File: config.mk
export PLATFORM = asap7
export DESIGN_NAME = parallel_serial_flat
export DESIGN_NICKNAME = d
export VERILOG_FILES = /design/src/rtl/serial_adder_pkg.sv /design/src/rtl/parallel_serial_if.sv /design/src/rtl/parallel_serial.sv /design/src/flat_wrapper.sv
export SDC_FILE = /design/constraint.sdc
export NUM_CORES = 1
export LEC_CHECK = 0
export BUFFER_PORTS_ARGS = -buffer_cell BUFx4_ASAP7_75t_R
export CELL_PAD_IN_SITES_DETAIL_PLACEMENT = 1
export CELL_PAD_IN_SITES_GLOBAL_PLACEMENT = 2
export CORE_MARGIN = 0.75
export CORE_UTILIZATION = 33
export CORNER = BC
export DETAILED_ROUTE_END_ITERATION = 8
export GPL_TIMING_DRIVEN = 0
export MAX_ROUTING_LAYER = M5
export PLACE_DENSITY_LB_ADDON = 0.2
export SKIP_CTS_REPAIR_TIMING = 1
export SYNTH_ARGS = -nofsm -noshare
export SYNTH_HDL_FRONTEND = slang
export SYNTH_SLANG_ARGS = --single-unit
File: constraint.sdc
# times in ps, capacitances in fF
create_clock -name clk_i -period 125 [get_ports clk_i]
set_input_delay 6.25 -clock clk_i [delete_from_list [all_inputs] [get_ports clk_i]]
set_output_delay 6.25 -clock clk_i [all_outputs]
set_load 2 [all_outputs]
File: src/rtl/serial_adder_pkg.sv
// Shared types for the serial adder datapath: the PISO state encoding and the
// operand / result word widths used by the serializer and deserializer.
package serial_adder_pkg;

  localparam int DEFAULT_WIDTH = 8;

  typedef enum logic [1:0] {
    IDLE  = 2'd0,
    SHIFT = 2'd1,
    DONE  = 2'd2
  } piso_state_e;

  typedef logic [DEFAULT_WIDTH-1:0] piso_word_t;
  typedef logic [DEFAULT_WIDTH-1:0] sipo_word_t;

endpackage

File: src/rtl/parallel_serial_if.sv
// Load handshake plus serial stream of the PISO; the slave side is the serializer.
interface parallel_serial_if #(
  parameter int WIDTH = serial_adder_pkg::DEFAULT_WIDTH
);
  logic [WIDTH-1:0] data_i;
  logic             load_valid_i;
  logic             load_ready_o;
  logic             shift_en_i;
  logic             serial_o;
  logic             serial_valid_o;
  logic             last_o;
  logic             busy_o;
  logic             done_o;

  modport master (
    output data_i, load_valid_i, shift_en_i,
    input  load_ready_o, serial_o, serial_valid_o, last_o, busy_o, done_o
  );

  modport slave (
    input  data_i, load_valid_i, shift_en_i,
    output load_ready_o, serial_o, serial_valid_o, last_o, busy_o, done_o
  );
endinterface

File: src/rtl/parallel_serial.sv
// Parallel-to-serial shifter: accepts a word on a valid/ready load, emits it one
// bit per shift_en_i cycle, flags the last bit and pulses done after it is taken.
module parallel_serial
  import serial_adder_pkg::*;
#(
  parameter int WIDTH     = DEFAULT_WIDTH,
  parameter bit LSB_FIRST = 1'b1
) (
  input  logic               clk_i,
  input  logic               reset_n_i,
  parallel_serial_if.slave   bus
);

  localparam int CW = (WIDTH > 1) ? $clog2(WIDTH) : 1;

  piso_state_e      r_state;
  logic [WIDTH-1:0] r_shreg;
  logic [CW-1:0]    r_cnt;
  logic             r_ready;
  logic             r_valid;
  logic             r_busy;
  logic             r_last;
  logic             r_done;

  logic             w_accept;
  logic [WIDTH-1:0] w_shifted;

  assign w_accept  = bus.load_valid_i && r_ready;
  // Zero-fill so the serial output settles to 0 once the word has drained.
  assign w_shifted = LSB_FIRST ? (r_shreg >> 1) : (r_shreg << 1);

  assign bus.serial_o       = LSB_FIRST ? r_shreg[0] : r_shreg[WIDTH-1];
  assign bus.load_ready_o   = r_ready;
  assign bus.serial_valid_o = r_valid;
  assign bus.last_o         = r_last;
  assign bus.busy_o         = r_busy;
  assign bus.done_o         = r_done;

  always_ff @(posedge clk_i or negedge reset_n_i) begin
    if (!reset_n_i) begin
      r_state <= IDLE;
      r_shreg <= '0;
      r_cnt   <= '0;
      r_ready <= 1'b0;
      r_valid <= 1'b0;
      r_busy  <= 1'b0;
      r_last  <= 1'b0;
      r_done  <= 1'b0;
    end else begin
      r_done <= 1'b0;
      case (r_state)
        IDLE, DONE: begin
          if (w_accept) begin
            r_shreg <= bus.data_i;
            r_cnt   <= '0;
            r_ready <= 1'b0;
            r_valid <= 1'b1;
            r_busy  <= 1'b1;
            r_last  <= 1'b0;
            r_state <= SHIFT;
          end else begin
            r_ready <= 1'b1;
            r_state <= IDLE;
          end
        end
        SHIFT: begin
          if (bus.shift_en_i) begin
            r_shreg <= w_shifted;
            if (r_last) begin
              r_cnt   <= '0;
              r_last  <= 1'b0;
              r_valid <= 1'b0;
              r_busy  <= 1'b0;
              r_ready <= 1'b1;
              r_done  <= 1'b1;
              r_state <= DONE;
            end else begin
              r_cnt  <= r_cnt + 1'b1;
              r_last <= (r_cnt == CW'(WIDTH - 2));
            end
          end
        end
        default: begin
          r_ready <= 1'b0;
          r_valid <= 1'b0;
          r_busy  <= 1'b0;
          r_last  <= 1'b0;
          r_state <= IDLE;
        end
      endcase
    end
  end

endmodule

File: src/flat_wrapper.sv
// flat-port wrapper written by rule: the top's interface ports become plain ports
module parallel_serial_flat import serial_adder_pkg::*;
#(
  parameter int WIDTH     = DEFAULT_WIDTH,
  parameter bit LSB_FIRST = 1'b1
)
  (clk_i, reset_n_i, bus_data_i, bus_load_valid_i, bus_shift_en_i, bus_load_ready_o, bus_serial_o, bus_serial_valid_o, bus_last_o, bus_busy_o, bus_done_o);
  parallel_serial_if #(.WIDTH(WIDTH)) bus_i ();
  input  logic clk_i;
  input  logic reset_n_i;
  input wire logic [$bits(bus_i.data_i)-1:0] bus_data_i;
  input wire logic [$bits(bus_i.load_valid_i)-1:0] bus_load_valid_i;
  input wire logic [$bits(bus_i.shift_en_i)-1:0] bus_shift_en_i;
  output wire logic [$bits(bus_i.load_ready_o)-1:0] bus_load_ready_o;
  output wire logic [$bits(bus_i.serial_o)-1:0] bus_serial_o;
  output wire logic [$bits(bus_i.serial_valid_o)-1:0] bus_serial_valid_o;
  output wire logic [$bits(bus_i.last_o)-1:0] bus_last_o;
  output wire logic [$bits(bus_i.busy_o)-1:0] bus_busy_o;
  output wire logic [$bits(bus_i.done_o)-1:0] bus_done_o;
  assign bus_i.data_i = bus_data_i;
  assign bus_i.load_valid_i = bus_load_valid_i;
  assign bus_i.shift_en_i = bus_shift_en_i;
  assign bus_load_ready_o = bus_i.load_ready_o;
  assign bus_serial_o = bus_i.serial_o;
  assign bus_serial_valid_o = bus_i.serial_valid_o;
  assign bus_last_o = bus_i.last_o;
  assign bus_busy_o = bus_i.busy_o;
  assign bus_done_o = bus_i.done_o;
  parallel_serial #(.WIDTH(WIDTH), .LSB_FIRST(LSB_FIRST)) u_core (.clk_i(clk_i), .reset_n_i(reset_n_i), .bus(bus_i));
endmodule
# --- Word level (Yosys, flattened, before mapping) ---
# Cells that the tools add are included.
word_totals:
  register_bits: 17
  input_bits: 12
  elab_cells: 48
classes:
  addsub: 1
  n_eq_ne: 6
  n_mux: 26
  reduce_logical: 8
ops:
  columns: ["cell", "count"]
  rows:
  - ["two-way mux 8 bit", 2]
  - ["case mux 8 bit (2 select lines)", 1]
  - ["two-way mux 1 bit", 13]
  - ["two-way mux 3 bit", 3]
  - ["case mux 1 bit (2 select lines)", 3]
  - ["case mux 3 bit (2 select lines)", 1]
  - ["AND reduction 3 bit", 2]
  - ["two-way mux 2 bit", 2]
  - ["inequality test 2 x 1 -> 1 bit, second input constant", 2]
  - ["case mux 2 bit (2 select lines)", 1]
  - ["AND reduction 2 bit", 2]
  - ["adder 3 x 1 -> 3 bit, second input constant", 1]
  - ["== test 3 bit, second input constant", 1]
  - ["== test 2 x 1 -> 1 bit, second input constant", 1]
  - ["== test 2 bit, second input constant", 1]
  - ["zero test 2 bit", 1]
  - ["inequality test 2 bit, second input constant", 1]
  - ["nonzero test 2 bit", 1]
  - ["OR reduction 2 bit", 1]
  - ["logical AND 1 bit", 1]

# --- Longest topological paths before layout ---
# Gate-level depths: netlist (run 1).
logic_depth:
  ltp_word: 4
  mapped_depth: 5
  mapped_depth_nobuf: 4

# --- Least setup slack after synthesis (run 1) ---
# No wires, ideal clock.
synth_path:
  kind: "reg-to-reg"
  from: "reg u_core.r_state[0]"
  to: "reg u_core.r_shreg[6]"
  setup_ps: 15.0
  arrival_time_ps: 128.9
  required_time_ps: 110.0
  path_slack_ps: -18.9
  path_stages_with_launch: 6
  period_less_slack_ps: 143.9
  path_cell_list: "DFFASRHQNx1 > BUFx6f > AND3x4 > BUFx6f > OR3x1 > OAI21x1"
synth_via:
  elab_chain_cells: 4
synth_lines:
  columns: ["element", "line", "source"]
  rows:
  - ["from (decl)", "parallel_serial.sv:16", "piso_state_e r_state;"]
  - ["from (signal assigned)", "parallel_serial.sv:41", "r_state <= IDLE;"]
  - ["from (signal assigned)", "parallel_serial.sv:60", "r_state <= SHIFT;"]
  - ["from (signal assigned)", "parallel_serial.sv:63", "r_state <= IDLE;"]
  - ["== test 2 bit or zero test 2 bit (tied branches)", "parallel_serial.sv:51", "case (r_state)"]
  - ["OR reduction 2 bit", "parallel_serial.sv:51", null]
  - ["inequality test 2 x 1 -> 1 bit (no line) or nonzero test 2 bit (tied branches)", null, null]
  - ["AND reduction 3 bit (no line)", null, null]
  - ["to (signal assigned)", "parallel_serial.sv:54", "r_shreg <= bus.data_i;"]
  - ["to (signal assigned)", "parallel_serial.sv:68", "r_shreg <= w_shifted;"]
  - ["to (decl)", "parallel_serial.sv:17", "logic [WIDTH-1:0] r_shreg;"]
# Several ways; a longest one is shown, not always the timed one.
# A chain may end at the register's enable or synchronous reset.

# --- Worst setup path after layout (run 1) ---
layout_path:
  from: "reg u_core.r_state[1]"
  to: "reg u_core.r_shreg[4]"
# The elaborated chain is that of the path after synthesis.

==> results summary, run 1 <==
The portion of synthesized cell area occupied by the leading cell type is 45.10%. The diode insertion count for antenna repair came out at 0. The vertical die dimension is 8.080 um. Synthesis inferred 17 register bits. The synthesized netlist occupies a cell area of 14.29 um^2. The number of antenna-violating nets in the routed design is 0.

The number of max-slew violations in the final report came out at 0. The initial standard-cell utilization of the core came out at 33.75%. Across the run, the number of max-cap violations was 0. The M2 wire length is 120 um.

After the first detailed-routing iteration, the DRC count stood at 15. The final core area utilization is 47.83%. After clock tree synthesis, the clock-pin slew on the worst setup and hold paths is 23 ps. For this run, global-route usage on M4 was measured as 1.575%.

The number of input and output port buffers inserted is 16. The post-DP HPWL came out at 200.5 um. Timing would allow up to 6581 MHz.

The net total in the final layout is 169. The detail-routed via count per cell came out at 5.172. The capturing point of the worst reg2reg path is u_core.r_shreg[4]. The total power divided by cell area is 60820 mW/mm^2. The final weighted congestion in routability-driven placement came out at 0.5058. The setup slack at placement is -25.17 ps. Measured in cells, the most critical reg-to-reg path has a length of 4. Global routing used 10.73% of the available M3 tracks. The fraction of the yosys area taken by sequential cells came out at 45.10%.

The gate count after technology mapping is 99. The routing usage on M2 came out at 12.76%. STA classifies the critical path endpoint as a flop. The capture endpoint of the worst hold path is u_core.r_shreg[3].

The worst endpoint required time came out at 146 ps. The final routed wirelength across all metal layers is 284 um. The worst-case vdd ir drop came out at 7.801 mV.

After floorplanning, the core was divided into 24 placement rows. The startpoint identified for the worst hold timing path is bus_data_i[3]. The area of the core is 42.34 um^2. Leaving out fill and tap cells, the most frequent cells in the layout are DFFASRHQNx1_ASAP7_75t_R, TIEHIx1_ASAP7_75t_R, BUFx2_ASAP7_75t_R, BUFx4_ASAP7_75t_R, INVx1_ASAP7_75t_R. TritonCTS built the clock tree. On the final layout, the worst clock skew is 2.722 ps. The clock net in this run drives a total of 17 sinks. At the pin with the least slew margin, the transition time is 54.47 ps. The setup-violating endpoint count in the final report is 17.

The smallest setup slack after layout is -26.94 ps. The leakage power came out at 11.13 nW. The internal reg-to-reg setup slack came out at -27 ps. Entering global routing, the biggest net connects 18 pins. STA classifies the critical path startpoint as a flop. The checks that failed: negative setup slack. The number of global-route vias before repair is 1002. The number of warnings reported in the yosys synthesis log came out at 1. The worst setup path is of the flop to flop kind. The final critical-path required period came out at 151.9 ps. The number of ports placed on the die boundary is 18. After global routing, the most crowded layer is M2. The die footprint came out at 65.29 um^2. The CTS buffer count is 3. Summed over all instances, the cell type with the most area after synthesis is DFFASRHQNx1_ASAP7_75t_R. The placement-stage cell area came out at 18.14 um^2. The worst hold path was traced through 4 stages. The largest single stage delay on the critical path is 59 ps. The routed length per instance is 1.392 um.

In this run the critical register-to-register path is launched from u_core.r_state[1]. The buffer levels on the longest clock path came out at 2. Clock tree synthesis selected as its root buffer the cell BUFx2_ASAP7_75t_R. In this run the number of H-tree levels came out at 1. Before antenna repair, the detailed router went through 4 iterations. The completed layout was analyzed and its total power is 0.001232 W.

The average instance in the mapped netlist occupies 0.1443 um^2. The share of layout cells above drive strength 1 came out at 48.72%. The number of distinct standard cells referenced by the synthesized netlist is 27. The arrival time of data at the critical path endpoint came out at 173 ps. The M4 wire length is 22 um. The run finished, with violations left. The post-route clock period utilization came out at 121.6%.

The finished layout cell area came out at 20.25 um^2. The layout overhead on the synthesized area is 41.74%. Setup repair after global routing could not meet its margin everywhere.

The final setup TNS came out at -319.1 ps. By area the synthesized netlist is led by DFFASRHQNx1_ASAP7_75t_R, OA21x2_ASAP7_75t_R, OAI21x1_ASAP7_75t_R. The maximum fanout encountered on the critical timing path came out at 8. The post-route DRC violation count came out at 0. The overall fraction of global-route tracks in use came out at 7.233%. The final-report hold violation count came out at 0. The worst hold path belongs to the class primary input to flop. Wire segments on M3 add up to 133 um in the final route. The horizontal extent of the die is 8.080 um. Traced cell by cell, the critical path runs through INVx2 > OR3x4 > OA21x2 > OAI21x1. The highest-delay cell along the critical path is DFFASRHQNx1_ASAP7_75t_R. The later pin in the worst-skew pair is clocked with a latency of 33 ps. In this run the tightest slew margin relative to its limit is 82.98%. The count of vias placed by the detailed router came out at 1055. The wire length of the first global-routing pass is 460 um. For this run the aggregate overflow at the end of global routing stands at 0.
## registers in the layout (all words and copies together) (netlist names)
| register | flops |
|---|---|
| u_core.bus.serial_valid_o | 1 |
| u_core.bus.done_o | 1 |
| u_core.r_state | 2 |
| u_core.bus.last_o | 1 |
| u_core.r_shreg | 8 |
| u_core.r_cnt | 3 |
| u_core.bus.load_ready_o | 1 |
## Yosys cell counts
cell                     instances
AND2x2_ASAP7_75t_R               2
AND3x1_ASAP7_75t_R               5
AND3x4_ASAP7_75t_R               2
AND4x1_ASAP7_75t_R               1
AND5x1_ASAP7_75t_R               1
AO21x1_ASAP7_75t_R               4
AO21x2_ASAP7_75t_R               3
AO22x1_ASAP7_75t_R               2
AOI21x1_ASAP7_75t_R              2
BUFx12f_ASAP7_75t_R              1
BUFx2_ASAP7_75t_R                1
BUFx3_ASAP7_75t_R                1
BUFx6f_ASAP7_75t_R               3
DFFASRHQNx1_ASAP7_75t_R         17
INVx1_ASAP7_75t_R               14
INVx2_ASAP7_75t_R                3
INVx3_ASAP7_75t_R                1
NAND2x1_ASAP7_75t_R              2
NOR2x1_ASAP7_75t_R               2
NOR2x2_ASAP7_75t_R               1
OA211x2_ASAP7_75t_R              2
OA21x2_ASAP7_75t_R               8
OAI21x1_ASAP7_75t_R              7
OR3x1_ASAP7_75t_R                6
OR3x2_ASAP7_75t_R                4
OR3x4_ASAP7_75t_R                3
TIEHIx1_ASAP7_75t_R              1
## area by class of cell
class / instances / area (um^2)
repair buffers: 38 / 3.528
inverters: 18 / 0.8602
flip-flops and latches: 17 / 6.444
well taps: 48 / 1.400
plain buffers: 5 / 0.8456
clock buffers: 4 / 0.2916
tie cells: 17 / 0.7436
multi-input cells: 57 / 6.138
fillers: 291 / 22.09
## kinds of logic (layout without fill, tap and decap cells)
group	after synthesis	count (layout)	share of synthesized area, %
AND/OR/NAND/NOR	29	29	21.43
AO/OA/AOI/OAI	28	28	21.12
buffers and inverters	24	65	12.04
flip-flops	17	17	45.10
other	1	17	0.3061
## how the worst max path moves through the flow
stage	from	endpoint	slack [ps]	cells past startpoint
2_1_floorplan	u_core.r_state[0]	u_core.r_shreg[6]	-18	5
3_3_place_gp	u_core.r_state[0]	u_core.r_shreg[2]	-24	5
3_5_place_dp	u_core.r_state[0]	u_core.r_shreg[6]	-25	5
4_1_cts	u_core.r_state[0]	u_core.r_shreg[6]	-30	5
5_1_grt	u_core.r_state[1]	u_core.r_shreg[3]	-32	4
6_report	u_core.r_state[1]	u_core.r_shreg[4]	-27	4
## through the flow
step                      hold WS, ps  std cells
final                          0.9274        204
after global routing           0.2985        204
after CTS                      -25.86        183
after detailed placement        15.63        179
after global placement          15.39        179
after floorplan                -10.65        115
## power by group
part           internal [W]  switching (W)
Sequential         0.000301      0.0000602
Combinational      0.000444       0.000318
Clock             0.0000428      0.0000652
Total              0.000788       0.000444
## per-layer routing
layer	vias to the layer above	share of wire, %
M1	425	-
M5	0	2.5
M2	566	42
M7	-	0
M6	0	0
M4	11	7.7
M3	53	47
## worst max-delay path: cells and delay by family, from the launching register on
kind	cells	cell delay, ps
buffers and inverters	1	21
and+or+nand+nor	1	36
DFF	1	59
AOI/OAI and AO/OA	2	22
Power figures use the tool's default switching activity.
==> inputs of run 2 (changes only) <==
--- a/config.mk
+++ b/config.mk
@@ -9,7 +9,7 @@
 export CELL_PAD_IN_SITES_DETAIL_PLACEMENT = 1
 export CELL_PAD_IN_SITES_GLOBAL_PLACEMENT = 2
 export CORE_MARGIN = 0.75
-export CORE_UTILIZATION = 33
+export CORE_UTILIZATION = 37
 export CORNER = BC
 export DETAILED_ROUTE_END_ITERATION = 8
 export GPL_TIMING_DRIVEN = 0
==> constraint.sdc (replaced) <==
# times in ps, capacitances in fF
create_clock -name clk_i -period 153 [get_ports clk_i]
set_input_delay 7.65 -clock clk_i [delete_from_list [all_inputs] [get_ports clk_i]]
set_output_delay 7.65 -clock clk_i [all_outputs]
set_load 2 [all_outputs]
==> results summary, run 2 (synthesis gave the netlist of run 1 again) <==
The flow ran to the end, and the final reports show no timing, DRC or antenna violations. The clock skew after layout came out at 3.234 ps. From left edge to right edge, the die measures 7.714 um. The setup-violating endpoint count in the final report came out at 0.

Pin placement for this block handled 18 I/O pins. The worst path needs 150.1 ps of the cycle, external delays included. The final critical path takes up 98.11% of the cycle. The die is 7.714 um tall.

The count of buffers added on input and output ports is 16. For this run the aggregate overflow at the end of global routing stands at 0. The fill cell total of the finished layout is 265.

The achievable clock frequency came out at 6662 MHz. The register with the most flip-flops in the final layout is u_core.r_shreg. The internal reg-to-reg setup slack is 3 ps.

The worst-case vdd ir drop is 10.48 mV. The worst setup path is of the flop to flop kind. Clock tree synthesis found a total of 17 sinks. The clock latency at the later pin of the worst-skew pair came out at 33 ps. The worst hold path belongs to the class primary input to flop. The number of flip-flops in the largest register is 8. The worst setup path is launched from a flop.

The kind of end point of the critical path is a flop. No sink is reached through more buffers than the 2 on the longest clock path. The measured slew at the worst slew-check pin came out at 59.38 ps. The number of global-route vias before repair came out at 983.

The final setup TNS is 0 ps. The clock-pin slew on the worst setup and hold paths came out at 23 ps. The CTS buffer count is 3.

The post-DP HPWL is 196.8 um. The final weighted congestion in routability-driven placement came out at 0.4844. The initial standard-cell utilization of the core came out at 39.07%. The instance count after placement with tap cells included came out at 175. The max-cap violation count came out at 0. The first global-routing pass estimated 437 um of wire. The share of layout cells above drive strength 1 came out at 44.83%. The layout overhead on the synthesized area came out at 33.27%. The final-report hold violation count is 0.

Leaving out fill and tap cells, the most frequent cells in the layout are DFFASRHQNx1_ASAP7_75t_R, TIEHIx1_ASAP7_75t_R, BUFx4_ASAP7_75t_R. The maximum fanout encountered on the critical timing path came out at 10. For this block, the via count after detailed routing is 1010. The diode insertion count for antenna repair came out at 0. The number of antenna-violating nets in the routed design is 0. The worst slew margin relative to its limit came out at 81.44%.

The detail-routed via count per cell came out at 5.344. Data on the critical path arrives at its endpoint at 172 ps. The area of the core is 36.57 um^2. After the last flow step, the layout net total stands at 158. The die footprint is 59.51 um^2. The leakage power came out at 10.10 nW. Entering global routing, the biggest net connects 18 pins. The post-layout total power is 0.0009354 W. The number of max-slew violations in the final report is 0.

The routed length per instance came out at 1.444 um. The number of DRC markers after the initial detailed-route iteration is 15. The worst endpoint required time came out at 174 ps. In the final layout, the registers with the most flip-flops are u_core.r_shreg: 8 flops, u_core.r_cnt: 3 flops, u_core.r_state: 2 flops. The post-route non-filler standard cell count came out at 189. The final routed wirelength across all metal layers came out at 273 um. The clock tree from TritonCTS is done. The tree is rooted in a BUFx2_ASAP7_75t_R. The post-route DRC violation count came out at 0.

In this run the number of H-tree levels came out at 1. The total power divided by cell area came out at 49130 mW/mm^2. The overall fraction of global-route tracks in use is 7.809%. The number of rows in the core area is 22. The number of detailed-route iterations in the first pass is 2.
## run 2: changes by cell type in the layout (fill, tap and decap cells not counted)
cell	before	now
AND2x2_ASAP7_75t_R	1	2
BUFx3_ASAP7_75t_R	9	4
BUFx6f_ASAP7_75t_R	6	4
BUFx4_ASAP7_75t_R	15	16
BUFx2_ASAP7_75t_R	15	11
BUFx4f_ASAP7_75t_R	1	0
AND2x4_ASAP7_75t_R	1	0
## run 2: power breakdown
group / switching, W / total, W / internal [W]
registers: 0.0000526 / 0.000299 / 0.000246
logic: 0.000238 / 0.000548 / 0.000311
clock network: 0.0000531 / 0.0000880 / 0.0000350
## run 2: final cells by class
| class | count | area [um^2] | share of cell area (%) |
|---|---|---|---|
| inverter | 18 | 0.8602 | 4.518 |
| timing repair buffer | 26 | 2.479 | 13.02 |
| sequential | 17 | 6.444 | 33.84 |
| clock buffer | 4 | 0.2916 | 1.531 |
| multi-input combinational | 57 | 6.080 | 31.93 |
| tie | 17 | 0.7436 | 3.905 |
| tap | 44 | 1.283 | 6.738 |
| buffer | 6 | 0.8602 | 4.518 |
## run 2: final timing paths
| check | from | endpoint | cells past startpoint |
|---|---|---|---|
| max | u_core.r_state[0] | u_core.r_cnt[1] | 5 |
| min | bus_data_i[3] | u_core.r_shreg[3] | 4 |
| max reg2reg | u_core.r_state[0] | u_core.r_cnt[1] | 5 |
| min reg2reg | u_core.r_shreg[4] | u_core.r_shreg[4] | 2 |
| max in group asynchronous | reset_n_i | u_core.r_state[0] | 3 |
| min in group asynchronous | reset_n_i | u_core.r_shreg[6] | 3 |
## run 2: stage by stage
step,utilization (%),setup slack (ps),hold slack (ps),instance area [um^2]
2_1_floorplan,-,9.078,-9.254,14.99
3_3_place_gp,48.96,2.000,16.75,17.90
3_5_place_dp,48.96,1.724,16.76,17.90
4_1_cts,49.76,-0.6319,-25.08,18.20
5_1_grt,52.07,-0.4904,0.8847,19.04
6_report,52.07,2.894,2.037,19.04
## run 2: critical path: stages, from the launching register on
cell and delay (ps):
DFFASRHQNx1_ASAP7_75t_R 52, BUFx6f_ASAP7_75t_R 20, AND3x4_ASAP7_75t_R 20, NOR2x2_ASAP7_75t_R 11, BUFx12f_ASAP7_75t_R 16, AO21x2_ASAP7_75t_R 17
## run 2: routing by layer
layer,wire (um),GRT usage [%],up-vias
M3,133,12.82,39
M7,0,-,-
M4,12,1.495,13
M1,-,-,403
M6,0,-,0
M2,115,12.29,555
M5,11,2.481,0
==> inputs of run 3 (changes only) <==
==> constraint.sdc (replaced) <==
# times in ps, capacitances in fF
create_clock -name clk_i -period 150 [get_ports clk_i]
set_input_delay 7.5 -clock clk_i [delete_from_list [all_inputs] [get_ports clk_i]]
set_output_delay 7.5 -clock clk_i [all_outputs]
set_load 2 [all_outputs]
==> results summary, run 3 (synthesis gave the netlist of run 1 again) <==
CTS placed an instance of BUFx2_ASAP7_75t_R at the clock tree root. Counting the fill cells in the layout gives 265. The type of origin of the critical path is a flop. The kind of end point of the critical path is a flop.

In the global route stage, overall resource usage came out at 7.809%. The final-report hold violation count is 0. The buffer levels on the longest clock path is 2.

The initial standard-cell utilization of the core is 39.07%. The final routed wirelength across all metal layers came out at 274 um. TritonCTS built the clock tree. The number of global-route vias before repair came out at 983. The worst-case vdd ir drop came out at 10.76 mV. The number of ports placed on the die boundary is 18. The number of rows in the core area came out at 22.

The finished layout cell area came out at 19.39 um^2. The worst slew margin relative to its limit is 82.49%. Static timing analysis puts the maximum clock frequency at 6646 MHz. The net total in the final layout is 160. The net switching power is 0.0003552 W. The worst setup path is of the flop to flop kind. The clock-pin slew on the worst setup and hold paths is 22 ps. The die footprint is 59.51 um^2. The post-route clock period utilization came out at 100.3%. The clock sink count is 17. In this run the number of H-tree levels came out at 1.

The cell internal power dissipation came out at 0.0006255 W. The core region is 36.57 um^2. The wire length of the first global-routing pass came out at 437 um. The leakage power is 10.45 nW.

Of the total power, the share spent switching nets is 36.22%. The detail-routed via count per cell is 5.340. The combinational group share of total power is 59.8%. Across the run, the number of max-cap violations was 0.

The area used by multi-input combinational logic is 6.080 um^2. The share of total power dissipated in the clock network is 9.1%. Entering global routing, the biggest net connects 18 pins. Measured along the y axis, the die boundary spans 7.714 um. Per report_power, the sequential group accounts for 31.1% of the total. The routed design could run at a clock period as short as 150.5 ps. The horizontal extent of the die is 7.714 um. The largest registers in the layout are u_core.r_shreg: 8 flops, u_core.r_cnt: 3 flops, u_core.r_state: 2 flops. The area used by sequential logic in the layout came out at 6.444 um^2. The count of vias placed by the detailed router is 1020. In this run the worst hold path is classified as primary input to flop. Data on the critical path arrives at its endpoint at 171 ps.

The share of layout cells above drive strength 1 is 45.58%. Once detail routing completed, the nets flagged for antenna violations numbered 0. The setup-violating endpoint count in the final report came out at 1. The run finished, with violations left. The checks that failed: negative setup slack.

The clock latency at the later pin of the worst-skew pair is 33 ps. After detailed routing, the average wire length per cell comes to 1.435 um. The post-DP HPWL came out at 196.8 um.

The measured slew at the worst slew-check pin came out at 56.03 ps. The number of antenna diodes in the final layout is 0. At the worst endpoint, the required time is 170 ps.

The layout overhead on the synthesized area is 35.72%. The detailed router finished its first iteration with 30 violations. The number of max-slew violations in the final report is 0.

The number of detailed-route iterations in the first pass is 2. Power spread over the standard cell area amounts to 50570 mW/mm^2. The maximum fanout encountered on the critical timing path is 8. The instance count after placement with tap cells included came out at 175. The number of input and output port buffers inserted came out at 16. The register with the most flip-flops in the layout has 8 of them. Once routing completed, OpenROAD measured the worst setup slack at -0.4554 ps. The top cell types in the final layout, fill and taps aside, are DFFASRHQNx1_ASAP7_75t_R, TIEHIx1_ASAP7_75t_R, BUFx4_ASAP7_75t_R. The finished layout holds 191 standard cells, fillers aside. The final weighted congestion in routability-driven placement is 0.4844. The clock skew after layout is 2.917 ps. The placement-stage cell area is 17.90 um^2. The post-route DRC violation count is 0. Setup repair after global routing could not meet its margin everywhere. The total overflow reported by the global router came out at 0. The CTS buffer count is 3. More flip-flops sit in one register than any other, and that register is u_core.r_shreg.
-- run 3: cell count changes in the layout (fill, tap and decap cells not counted), sizes merged --
cell,delta
BUF,+2
-- run 3: layout make-up --
cell class	count	area share, %
repair buffers	28	14.59
plain buffers	6	4.436
multi-input cells	57	31.35
well taps	44	6.617
clock buffers	4	1.504
flip-flops and latches	17	33.23
inverters	18	4.436
tie cells	17	3.835
-- run 3: power by group through the flow --
stage	registers (W)	clock network, W	logic, W
2_1_floorplan	0.000304	0	0.000449
3_3_place_gp	0.000310	0	0.000530
3_5_place_dp	0.000310	0	0.000537
4_1_cts	0.000305	0.0000921	0.000538
5_1_grt	0.000310	0.0000978	0.000611
6_report	0.000305	0.0000891	0.000587
-- run 3: metrics by stage --
stage / hold slack [ps] / setup slack, ps / total power [W] / TNS (ps) / util (%)
2_1_floorplan: -9.404 / 6.078 / 0.0007531 / 0 / -
3_3_place_gp: 16.60 / -1.000 / 0.0008403 / -5.259 / 48.96
3_5_place_dp: 16.61 / -1.276 / 0.0008472 / -6.303 / 48.96
4_1_cts: -25.23 / -3.632 / 0.0009352 / -24.34 / 49.76
5_1_grt: 0.7347 / -4.347 / 0.001018 / -24.01 / 53.03
6_report: 2.269 / -0.4554 / 0.0009807 / -0.4554 / 53.03
-- run 3: final timing paths --
path	start	endpoint	slack (ps)	cells past startpoint
setup / recovery	u_core.r_state[0]	u_core.r_shreg[2]	-0.5	5
hold / removal	bus_data_i[3]	u_core.r_shreg[3]	2	4
setup reg to reg	u_core.r_state[0]	u_core.r_shreg[2]	-0.5	5
hold reg to reg	u_core.r_shreg[4]	u_core.r_shreg[4]	47	2
max in group asynchronous	reset_n_i	u_core.bus.done_o	130	3
min in group asynchronous	reset_n_i	u_core.r_shreg[6]	5	3
-- run 3: metal layers --
layer	global-route usage, %	part of all wire, %	wire length [um]	vias to the layer above
M7	-	0	0	-
M6	-	0	0	0
M5	2.481	3.6	10	0
M2	12.29	43	118	569
M4	1.495	3.6	10	12
M1	-	-	-	407
M3	12.82	49	134	32
-- run 3: worst max-delay path, stage by stage, from the launching register on --
cell and delay [ps]:
DFFASRHQNx1_ASAP7_75t_R 52, BUFx6f_ASAP7_75t_R 20, AND3x4_ASAP7_75t_R 20, BUFx6f_ASAP7_75t_R 16
OR3x1_ASAP7_75t_R 23, OAI21x1_ASAP7_75t_R 7
